`config.mk`:
```
export PLATFORM = ihp-sg13g2
export DESIGN_NAME = ahb_bus_mux
export DESIGN_NICKNAME = d
export VERILOG_FILES = /design/src/rtl/ahb_bus_pkg.sv /design/src/rtl/ahb_default_slave.sv /design/src/rtl/ahb_bus_mux.sv
export SDC_FILE = /design/constraint.sdc
export NUM_CORES = 1
export LEC_CHECK = 0
export BUFFER_PORTS_ARGS = -buffer_cell sg13g2_buf_4
export CAP_MARGIN = 20
export CORE_ASPECT_RATIO = 2
export CORE_MARGIN = 22
export CORE_UTILIZATION = 24
export DETAILED_ROUTE_END_ITERATION = 7
export GPL_ROUTABILITY_DRIVEN = 0
export PLACE_DENSITY_LB_ADDON = 0.05
export SLEW_MARGIN = 10
export SYNTH_ARGS = -nofsm -noshare
export SYNTH_HDL_FRONTEND = slang
export SYNTH_SLANG_ARGS = --single-unit
```
`constraint.sdc`:
```
create_clock -name s_clk_i -period 0.85 [get_ports s_clk_i]
set_input_delay 0.1275 -clock s_clk_i [delete_from_list [all_inputs] [get_ports s_clk_i]]
set_output_delay 0.1275 -clock s_clk_i [all_outputs]
set_load 0.01 [all_outputs]
```
`src/rtl/ahb_bus_pkg.sv`:
```
// Shared AHB3-Lite constants and types for the bus decoder/multiplexer.
package ahb_bus_pkg;

  // HTRANS encodings
  localparam logic [1:0] HTRANS_IDLE   = 2'b00;
  localparam logic [1:0] HTRANS_BUSY   = 2'b01;
  localparam logic [1:0] HTRANS_NONSEQ = 2'b10;
  localparam logic [1:0] HTRANS_SEQ    = 2'b11;

  // HRESP encodings (AHB3-Lite single-bit response)
  localparam logic HRESP_OKAY  = 1'b0;
  localparam logic HRESP_ERROR = 1'b1;

  // Default-slave response sequencer states
  typedef enum logic [1:0] {
    DS_IDLE = 2'b00,
    DS_ERR1 = 2'b01,
    DS_ERR2 = 2'b10
  } ds_state_t;

  // True for transfers that demand a real response (NONSEQ or SEQ)
  function automatic logic htrans_active(input logic [1:0] htrans);
    htrans_active = (htrans == HTRANS_NONSEQ) || (htrans == HTRANS_SEQ);
  endfunction

endpackage

```
`src/rtl/ahb_default_slave.sv`:
```
// Internal default slave: answers unmapped NONSEQ/SEQ transfers with the
// two-cycle AHB ERROR response and everything else with a zero-wait OKAY.
module ahb_default_slave
  import ahb_bus_pkg::*;
(
  input  logic       s_clk_i,
  input  logic       s_resetn_i,
  input  logic       unmapped,
  input  logic [1:0] htrans,
  input  logic       hready,
  output logic       ds_hready,
  output logic       ds_hresp
);

  ds_state_t state_r;
  ds_state_t state_s;
  logic      req_s;
  logic      hready_n_s;
  logic      hresp_n_s;
  logic      hready_r;
  logic      hresp_r;

  // An error sequence starts only when an unmapped active transfer is accepted
  always_comb begin
    req_s = unmapped & hready & htrans_active(htrans);
  end

  // Next-state and next-response decode for the error sequencer
  always_comb begin
    state_s    = state_r;
    hready_n_s = 1'b1;
    hresp_n_s  = HRESP_OKAY;
    case (state_r)
      DS_IDLE: begin
        if (req_s) begin
          state_s = DS_ERR1;
        end else begin
          state_s = DS_IDLE;
        end
      end
      DS_ERR1: begin
        state_s = DS_ERR2;
      end
      DS_ERR2: begin
        if (req_s) begin
          state_s = DS_ERR1;
        end else begin
          state_s = DS_IDLE;
        end
      end
      default: begin
        state_s = DS_IDLE;
      end
    endcase
    case (state_s)
      DS_ERR1: begin
        hready_n_s = 1'b0;
        hresp_n_s  = HRESP_ERROR;
      end
      DS_ERR2: begin
        hready_n_s = 1'b1;
        hresp_n_s  = HRESP_ERROR;
      end
      default: begin
        hready_n_s = 1'b1;
        hresp_n_s  = HRESP_OKAY;
      end
    endcase
  end

  // State and registered response outputs, cleared asynchronously
  always_ff @(posedge s_clk_i or negedge s_resetn_i) begin
    if (!s_resetn_i) begin
      state_r  <= DS_IDLE;
      hready_r <= 1'b1;
      hresp_r  <= HRESP_OKAY;
    end else begin
      state_r  <= state_s;
      hready_r <= hready_n_s;
      hresp_r  <= hresp_n_s;
    end
  end

  assign ds_hready = hready_r;
  assign ds_hresp  = hresp_r;

endmodule

```
`src/rtl/ahb_bus_mux.sv`:
```
// Single-master AHB3-Lite decoder and response multiplexer. Decodes the
// address phase into one-hot slave selects, tracks the data-phase owner and
// routes that slave's response back to the master. Unmapped space is served
// by ahb_default_slave.
module ahb_bus_mux
  import ahb_bus_pkg::*;
#(
  parameter int          SLAVES             = 4,
  parameter logic [31:0] SLV_BASE [SLAVES]  = '{32'h8000_0000, 32'h8010_0000,
                                                32'h8020_0000, 32'h0000_0000},
  parameter logic [31:0] SLV_MASK [SLAVES]  = '{32'hFFF0_0000, 32'hFFF0_0000,
                                                32'hFFF0_0000, 32'hFFF0_0000}
) (
  input  logic                     s_clk_i,
  input  logic                     s_resetn_i,
  // master request
  input  logic [31:0]              m_haddr_i,
  input  logic [31:0]              m_hwdata_i,
  input  logic [2:0]               m_hburst_i,
  input  logic                     m_hmastlock_i,
  input  logic [3:0]               m_hprot_i,
  input  logic [2:0]               m_hsize_i,
  input  logic [1:0]               m_htrans_i,
  input  logic                     m_hwrite_i,
  input  logic [5:0]               m_hparity_i,
  input  logic [6:0]               m_hwchecksum_i,
  // response to master
  output logic [31:0]              m_hrdata_o,
  output logic                     m_hready_o,
  output logic                     m_hresp_o,
  output logic [6:0]               m_hrchecksum_o,
  // slave request broadcast
  output logic [SLAVES-1:0]        s_hsel_o,
  output logic [31:0]              s_haddr_o,
  output logic [31:0]              s_hwdata_o,
  output logic [2:0]               s_hburst_o,
  output logic                     s_hmastlock_o,
  output logic [3:0]               s_hprot_o,
  output logic [2:0]               s_hsize_o,
  output logic [1:0]               s_htrans_o,
  output logic                     s_hwrite_o,
  output logic [5:0]               s_hparity_o,
  output logic [6:0]               s_hwchecksum_o,
  // per-slave responses
  input  logic [SLAVES-1:0][31:0]  s_hrdata_i,
  input  logic [SLAVES-1:0]        s_hready_i,
  input  logic [SLAVES-1:0]        s_hresp_i,
  input  logic [SLAVES-1:0][6:0]   s_hrchecksum_i
);

  logic [SLAVES-1:0] match_raw_s;
  logic [SLAVES-1:0] match_s;
  logic              found_s;
  logic              unmapped_s;
  // bit SLAVES marks the default slave as data-phase owner
  logic [SLAVES:0]   dsel_r;
  logic              ds_hready_s;
  logic              ds_hresp_s;
  logic [31:0]       hrdata_s;
  logic              hready_s;
  logic              hresp_s;
  logic [6:0]        hrchecksum_s;

  // Address decode with lowest-index priority on overlapping windows
  always_comb begin
    match_raw_s = '0;
    match_s     = '0;
    found_s     = 1'b0;
    for (int k = 0; k < SLAVES; k++) begin
      match_raw_s[k] = ((m_haddr_i & SLV_MASK[k]) == SLV_BASE[k]);
    end
    for (int k = 0; k < SLAVES; k++) begin
      match_s[k] = match_raw_s[k] & ~found_s;
      found_s    = found_s | match_raw_s[k];
    end
    unmapped_s = ~found_s;
  end

  // Slaves see no HREADY, so selects are suppressed while a data phase stalls
  always_comb begin
    if (s_resetn_i) begin
      s_hsel_o = match_s & {SLAVES{m_hready_o}};
    end else begin
      s_hsel_o = '0;
    end
  end

  // Data-phase owner advances only when the current data phase completes
  always_ff @(posedge s_clk_i or negedge s_resetn_i) begin
    if (!s_resetn_i) begin
      dsel_r <= {1'b1, {SLAVES{1'b0}}};
    end else if (m_hready_o) begin
      dsel_r <= {unmapped_s, match_s};
    end else begin
      dsel_r <= dsel_r;
    end
  end

  ahb_default_slave u_default_slave (
    .s_clk_i    (s_clk_i),
    .s_resetn_i (s_resetn_i),
    .unmapped   (unmapped_s),
    .htrans     (m_htrans_i),
    .hready     (m_hready_o),
    .ds_hready  (ds_hready_s),
    .ds_hresp   (ds_hresp_s)
  );

  // AND-OR response mux; dsel_r is one-hot so exactly one source contributes.
  // The default slave returns zero data and zero checksum.
  always_comb begin
    hrdata_s     = 32'h0000_0000;
    hrchecksum_s = 7'h00;
    hready_s     = dsel_r[SLAVES] & ds_hready_s;
    hresp_s      = dsel_r[SLAVES] & ds_hresp_s;
    for (int k = 0; k < SLAVES; k++) begin
      hrdata_s     = hrdata_s     | ({32{dsel_r[k]}} & s_hrdata_i[k]);
      hrchecksum_s = hrchecksum_s | ({7{dsel_r[k]}}  & s_hrchecksum_i[k]);
      hready_s     = hready_s     | (dsel_r[k] & s_hready_i[k]);
      hresp_s      = hresp_s      | (dsel_r[k] & s_hresp_i[k]);
    end
  end

  assign m_hrdata_o     = hrdata_s;
  assign m_hready_o     = hready_s;
  assign m_hresp_o      = hresp_s;
  assign m_hrchecksum_o = hrchecksum_s;

  // Request broadcast, integrity fields passed through untouched
  assign s_haddr_o      = m_haddr_i;
  assign s_hwdata_o     = m_hwdata_i;
  assign s_hburst_o     = m_hburst_i;
  assign s_hmastlock_o  = m_hmastlock_i;
  assign s_hprot_o      = m_hprot_i;
  assign s_hsize_o      = m_hsize_i;
  assign s_htrans_o     = m_htrans_i;
  assign s_hwrite_o     = m_hwrite_i;
  assign s_hparity_o    = m_hparity_i;
  assign s_hwchecksum_o = m_hwchecksum_i;

endmodule

```
==> results of run 1 <==
-- layout make-up --
type,instances,area [um^2]
clock buffer,3,70.8
clock inverter,1,5.44
fill,670,5080
inverter,3,21.8
multi-input combinational,157,1580
sequential,9,446
timing repair buffer,301,4410
-- power by group --
part	switching, mW	total (mW)	internal, mW
Combinational	0.154	0.633	0.480
Clock	0.105	0.368	0.263
Sequential	0.00364	0.605	0.601
-- worst max-delay path by stage --
stage,start,end,cells after the start
2_1_floorplan,m_haddr_i[23],s_hsel_o[0],4
3_3_place_gp,m_haddr_i[23],s_hsel_o[2],6
3_5_place_dp,m_haddr_i[23],s_hsel_o[2],6
4_1_cts,m_haddr_i[23],s_hsel_o[2],6
5_1_grt,dsel_r[3],s_hsel_o[1],7
6_report,m_haddr_i[23],s_hsel_o[2],6
-- worst register-to-register path, stage by stage, from the launching register on --
cell      delay (ps)
dfrbpq_2         180
a22oi_1           90
and3_2           200
buf_1            100
buf_1             80
and2_1            90
a21o_1            70
-- sequential cells by signal, summed over array words and instances (netlist names) --
name                       cells
dsel_r                         5
u_default_slave.ds_hready      1
u_default_slave.ds_hresp       1
u_default_slave.state_r        2
-- logic make-up (layout without fill, tap and decap cells) --
family,count (synthesis),in the layout,synth area share
AO/OA/AOI/OAI,88,88,0.336
flip-flops,9,9,0.155
buffers and inverters,115,308,0.297
multiplexers,1,1,0.00638
AND/OR/NAND/NOR,68,68,0.206
-- cells in the mapped netlist --
library cell  number  area share
a21o_1             3       0.013
a21oi_1            1      0.0032
a22oi_1           82        0.31
and2_1             2      0.0064
and3_1             3       0.013
buf_1            107        0.27
buf_2              4       0.013
buf_4              1      0.0051
dfrbpq_1           9        0.15
inv_1              2      0.0038
inv_2              1      0.0026
mux2_1             1      0.0064
nand2_1           43        0.11
nand2b_1           2      0.0064
nand3_1            2      0.0064
nand3b_1           1      0.0045
nor2_1             3      0.0077
nor3_1             1      0.0032
nor3_2             3       0.017
nor4_1             3       0.011
o21ai_1            2      0.0064
or2_1              3      0.0096
or4_1              2       0.010
-- per-stage QoR --
step                      setup TNS, ps  total power, mW  utilization
final                             -5210             1.61        0.563
after global routing              -8000             1.67        0.563
after CTS                         -4410             1.60        0.545
after detailed placement          -3230             1.21        0.516
after global placement            -2500             1.20        0.516
after floorplan                   -43.5            0.795            -
-- metal layers --
metal,wire length (um),global-route usage
Metal2,9080,0.240
Metal3,7190,0.133
Metal4,632,0.0121
Metal5,0,0
-- timing repair --
item	in CTS	in global routing
endpoints found under the hold margin	0	0
setup endpoints to repair	52	53
pin swaps	12	26
setup buffers	10	4
gates resized for setup	41	17
==> metrics.cfg, run 1 <==
[run_status]
status = complete, but fails checks
violations = setup timing

[power_and_ir_drop]
vdd_ir_drop_max_v = 0.00619
powerDensity_mw_per_mm2 = 246
p_leak_nw = 400

[final_layout]
drive_gt1_frac = 0.601
stdcell_count = 474
nets = 732
final_area_mm2 = 0.00654
final_common_cell = buf_4
area_growth_pct = 129
antennaDiodeCount = 0
mostFrequentLayoutCells = buf_4 (244), a22oi_1 (82), nand2_1 (42)

[clock_network]
cts_tree = done
cts_buffers = 3
insertion_delay_ps = 120
cts_sinks = 9
clk_pin_slew_ps = 20
ctsLongestPathBuffers = 2
htree_levels = 1
root_buffer = buf_8
holdBufCountCts = 0

[timing]
finalCritPeriodShare = 1.19
drv_fanout = 0
clock.fmax_mhz = 991
max_slew_margin = 0.915
clock_skew_ps = 1.18
slew_violations = 0
final-hold-violation-count = 0
hold-worst-slack_ps = 197
worst_slew_pin_slew_ps = 214
fin_ws_ps = -159
rsz0062_at_grt = true
setup_viol = 49
fin_crit_ps = 1010

[grt]
grt.overflow.total = 0
grt_usage = 0.0928
grt_start_max_net_pins = 9
grt_pass1_wl_mm = 22.8
antenna_found_initial = 0
grt_pass1_vias = 2668

[worst_setup_path]
worstPathCellList = buf_4 -> or2_1 -> or4_1 -> buf_2 -> nor4_2 -> buf_4
critPathBufInv = 3
worstPathMaxFanout = 3
cp_top_family = simple AND/OR/NAND/NOR gates
criticalPathCategory = in -> out
cpMostUsedCell = buf_4
r2r_end = dsel_r[3]
r2r_cells = 6
startpoint_type = input port
cp.required_ps = 720
rrSetupSlack_ps = -70
slowest_stage = or4_1
cp_slowest_stage_delay_ps = 190
r2r-start = dsel_r[3]
end_kind = output port
arrival_ps = 880

[placement]
io_buffers = 236
dp_hpwl_mm = 15.5
dp_cells = 459
placed_area_mm2 = 0.00599
place_ws_ps = -154

[route]
drt-initial-drc-count = 115
wl_per_cell_um = 35.6
drtPass1Iterations = 4
vias = 2664
postRouteAntennaNets = 0
routed_wl_mm = 16.9
drc_errors = 0
vias_per_cell = 5.62

[synth]
yosysWarningCount = 1
avgSynthCellArea_um2 = 10.1
yosys_area_mm2 = 0.00285
synthesis.nets = 538
ys_ff_latch = 9
ys_types = 23
synth_area_mm2 = 0.00285
synth_cells = 281
synth-seq-area-share = 0.155

[die]
fp.dieW_um = 121
io_pins = 393
core_area_mm2 = 0.0116
die_area_mm2 = 0.0240
start_util = 0.245
rows = 40
fp.dieH_um = 198
num_tap_cells = 0

[worst_hold_path]
hp-class = in -> async

[run]
maxCapViolCount = 0

Power figures use the tool's default switching activity.
==> run 2: changes to the inputs <==
--- a/config.mk
+++ b/config.mk
@@ -7,5 +7,4 @@
 export LEC_CHECK = 0
 export BUFFER_PORTS_ARGS = -buffer_cell sg13g2_buf_4
-export CAP_MARGIN = 20
 export CORE_ASPECT_RATIO = 2
 export CORE_MARGIN = 22
@@ -13,5 +12,5 @@
 export DETAILED_ROUTE_END_ITERATION = 7
 export GPL_ROUTABILITY_DRIVEN = 0
-export PLACE_DENSITY_LB_ADDON = 0.05
+export PLACE_DENSITY = 0.83
 export SLEW_MARGIN = 10
 export SYNTH_ARGS = -nofsm -noshare
==> constraint.sdc (replaced) <==
create_clock -name s_clk_i -period 0.85 [get_ports s_clk_i]
set_input_delay 0.2125 -clock s_clk_i [delete_from_list [all_inputs] [get_ports s_clk_i]]
set_output_delay 0.2125 -clock s_clk_i [all_outputs]
set_load 0.01 [all_outputs]
==> run 2 against run 1 <==
The run still ends with setup timing unresolved. Critical path depth stayed put. Sequential power about the same. Combinational power is 2% higher.
==> metrics.cfg, run 2 (synthesis results as in run 1) <==
[grt]
grt_pass1_vias = 2843  ; +6.6%
grt_pass1_wl_mm = 24.9  ; +9.1%
grt_usage = 0.100  ; +0.00772
antenna_found_initial = 0  ; unchanged
grt.overflow.total = 0  ; unchanged
grt_start_max_net_pins = 9  ; unchanged

[timing]
setup_viol = 53  ; +8.2%
drv_fanout = 0  ; unchanged
rsz0062_at_grt = true
clock_skew_ps = 1.23  ; +0.0498 ps
final-hold-violation-count = 0  ; unchanged
finalCritPeriodShare = 1.43  ; +0.243
fin_ws_ps = -365  ; -207 ps
worst_slew_pin_slew_ps = 132  ; -81.7 ps
clock.fmax_mhz = 823  ; -17%
fin_crit_ps = 1220  ; +207 ps
max_slew_margin = 0.947  ; +0.0326
slew_violations = 0  ; unchanged
hold-worst-slack_ps = 286  ; +88.7 ps

[worst_hold_path]
hold_depth = 3
worstHoldEndpoint = u_default_slave.state_r[0]
hp-class = in -> reg
worstHoldStart = m_htrans_i[1]

[placement]
dp_hpwl_mm = 16.2  ; +4.2%
placed_area_mm2 = 0.00606  ; +1.1%
place_ws_ps = -352  ; -198 ps
io_buffers = 236  ; unchanged

[die]
core_area_mm2 = 0.0116  ; unchanged
io_pins = 393  ; unchanged
rows = 40  ; unchanged
fp.dieW_um = 121  ; unchanged
fp.dieH_um = 198  ; unchanged
start_util = 0.245  ; unchanged
num_tap_cells = 0  ; unchanged
die_area_mm2 = 0.0240  ; unchanged

[worst_setup_path]
criticalPathCategory = in -> out
cp_top_family = simple AND/OR/NAND/NOR gates
critPathBufInv = 2  ; -1
end_kind = output port
r2r-start = dsel_r[3]
cp_slowest_stage_delay_ps = 260  ; +70 ps
slowest_stage = or4_1
r2r_cells = 6  ; unchanged
rrSetupSlack_ps = -110  ; -40 ps
startpoint_type = input port
worstPathMaxFanout = 3  ; unchanged
r2r_end = dsel_r[0]
worstPathCellList = buf_8 -> or2_1 -> or4_1 -> nor3_2 -> and3_1 -> buf_4
cp.required_ps = 640  ; -80 ps
arrival_ps = 1000  ; +120 ps

[clock_network]
cts_tree = done
cts_sinks = 9  ; unchanged
ctsLongestPathBuffers = 2  ; unchanged
htree_levels = 1  ; unchanged
cts_buffers = 3  ; unchanged
root_buffer = buf_8
clk_pin_slew_ps = 20  ; about the same
insertion_delay_ps = 120  ; about the same

[run]
maxCapViolCount = 0  ; unchanged

[run_status]
status = complete, but fails checks
violations = setup timing

[power_and_ir_drop]
p_leak_nw = 391  ; -2.4%
powerDensity_mw_per_mm2 = 231  ; -5.9%
vdd_ir_drop_max_v = 0.00699  ; +13%
power.total_mw = 1.62  ; +0.78%

[route]
drc_errors = 0  ; unchanged
wl_per_cell_um = 38.2  ; +7.1%
routed-wl-metal4_mm = 1.69  ; +170%
wl_metal3_mm = 7.68  ; +6.9%
drt-initial-drc-count = 169  ; +47%
postRouteAntennaNets = 0  ; unchanged
drtPass1Iterations = 4  ; unchanged
vias_per_cell = 5.98  ; +6.4%
routed_wl_mm = 18.4  ; +9.1%
wl_metal2_mm = 9.07  ; about the same
vias = 2888  ; +8.4%

[final_layout]
mostFrequentLayoutCells = buf_4 (236), a22oi_1 (82), nand2_1 (42)
largest_register = dsel_r
final_area_mm2 = 0.00700  ; +7.1%
nets = 741  ; +1.2%
largest_reg_flops = 5  ; unchanged
reg.largest.list = dsel_r: 5 flops, u_default_slave.state_r: 2 flops
final_common_cell = buf_4
utilization = 0.603  ; +0.0400
area_growth_pct = 146
drive_gt1_frac = 0.611  ; +0.00950
antennaDiodeCount = 0  ; unchanged

run 2: power breakdown:
group / switching (mW) / internal [mW] / total (mW)
Combinational: 0.166 / 0.482 / 0.648
Clock: 0.102 / 0.263 / 0.364
Sequential: 0.00444 / 0.601 / 0.606
Total: 0.272 / 1.35 / 1.62
run 2: metal layers:
layer   track usage  vias to the layer above  part of all wire
Metal2        0.253                     1311              0.49
Metal1            -                     1345                 -
Metal4       0.0302                        0             0.092
Metal3        0.136                      232              0.42
Metal5            0                        -                 0
run 2: per-stage QoR:
step | cells | TNS [ps]
floorplan | 281 | -790
global placement | 467 | -6610
detailed placement | 467 | -7240
CTS | 479 | -8680
global route | 483 | -12290
finish | 483 | -10000
run 2: worst max path at each step:
stage | start | to | cells after the start
after floorplan | m_haddr_i[23] | s_hsel_o[0] | 4
after global placement | m_haddr_i[23] | s_hsel_o[0] | 6
after detailed placement | m_haddr_i[23] | s_hsel_o[0] | 6
after CTS | m_haddr_i[23] | s_hsel_o[0] | 6
after global routing | m_haddr_i[23] | s_hsel_o[3] | 6
final | m_haddr_i[23] | s_hsel_o[3] | 6
run 2: layout make-up:
class / instances / area, um^2
multi-input cells: 157 / 1600
inverters: 3 / 21.8
repair buffers: 310 / 4850
clock inverters: 1 / 5.44
clock buffers: 3 / 70.8
flip-flops and latches: 9 / 448
fillers: 610 / 4610
run 2: what timing repair did:
action / 4_1_cts / 5_1_grt
endpoints found under the setup margin: 53 / 53
hold buffers: 0 / 0
setup buffers: 8 / 6
gates resized for setup: 68 / 15
pin swaps: 36 / 28
run 2: worst min-delay path, cell delays in order:
cell,delay (ps)
buf_4,60
nand3b_1,50
nor2_1,40
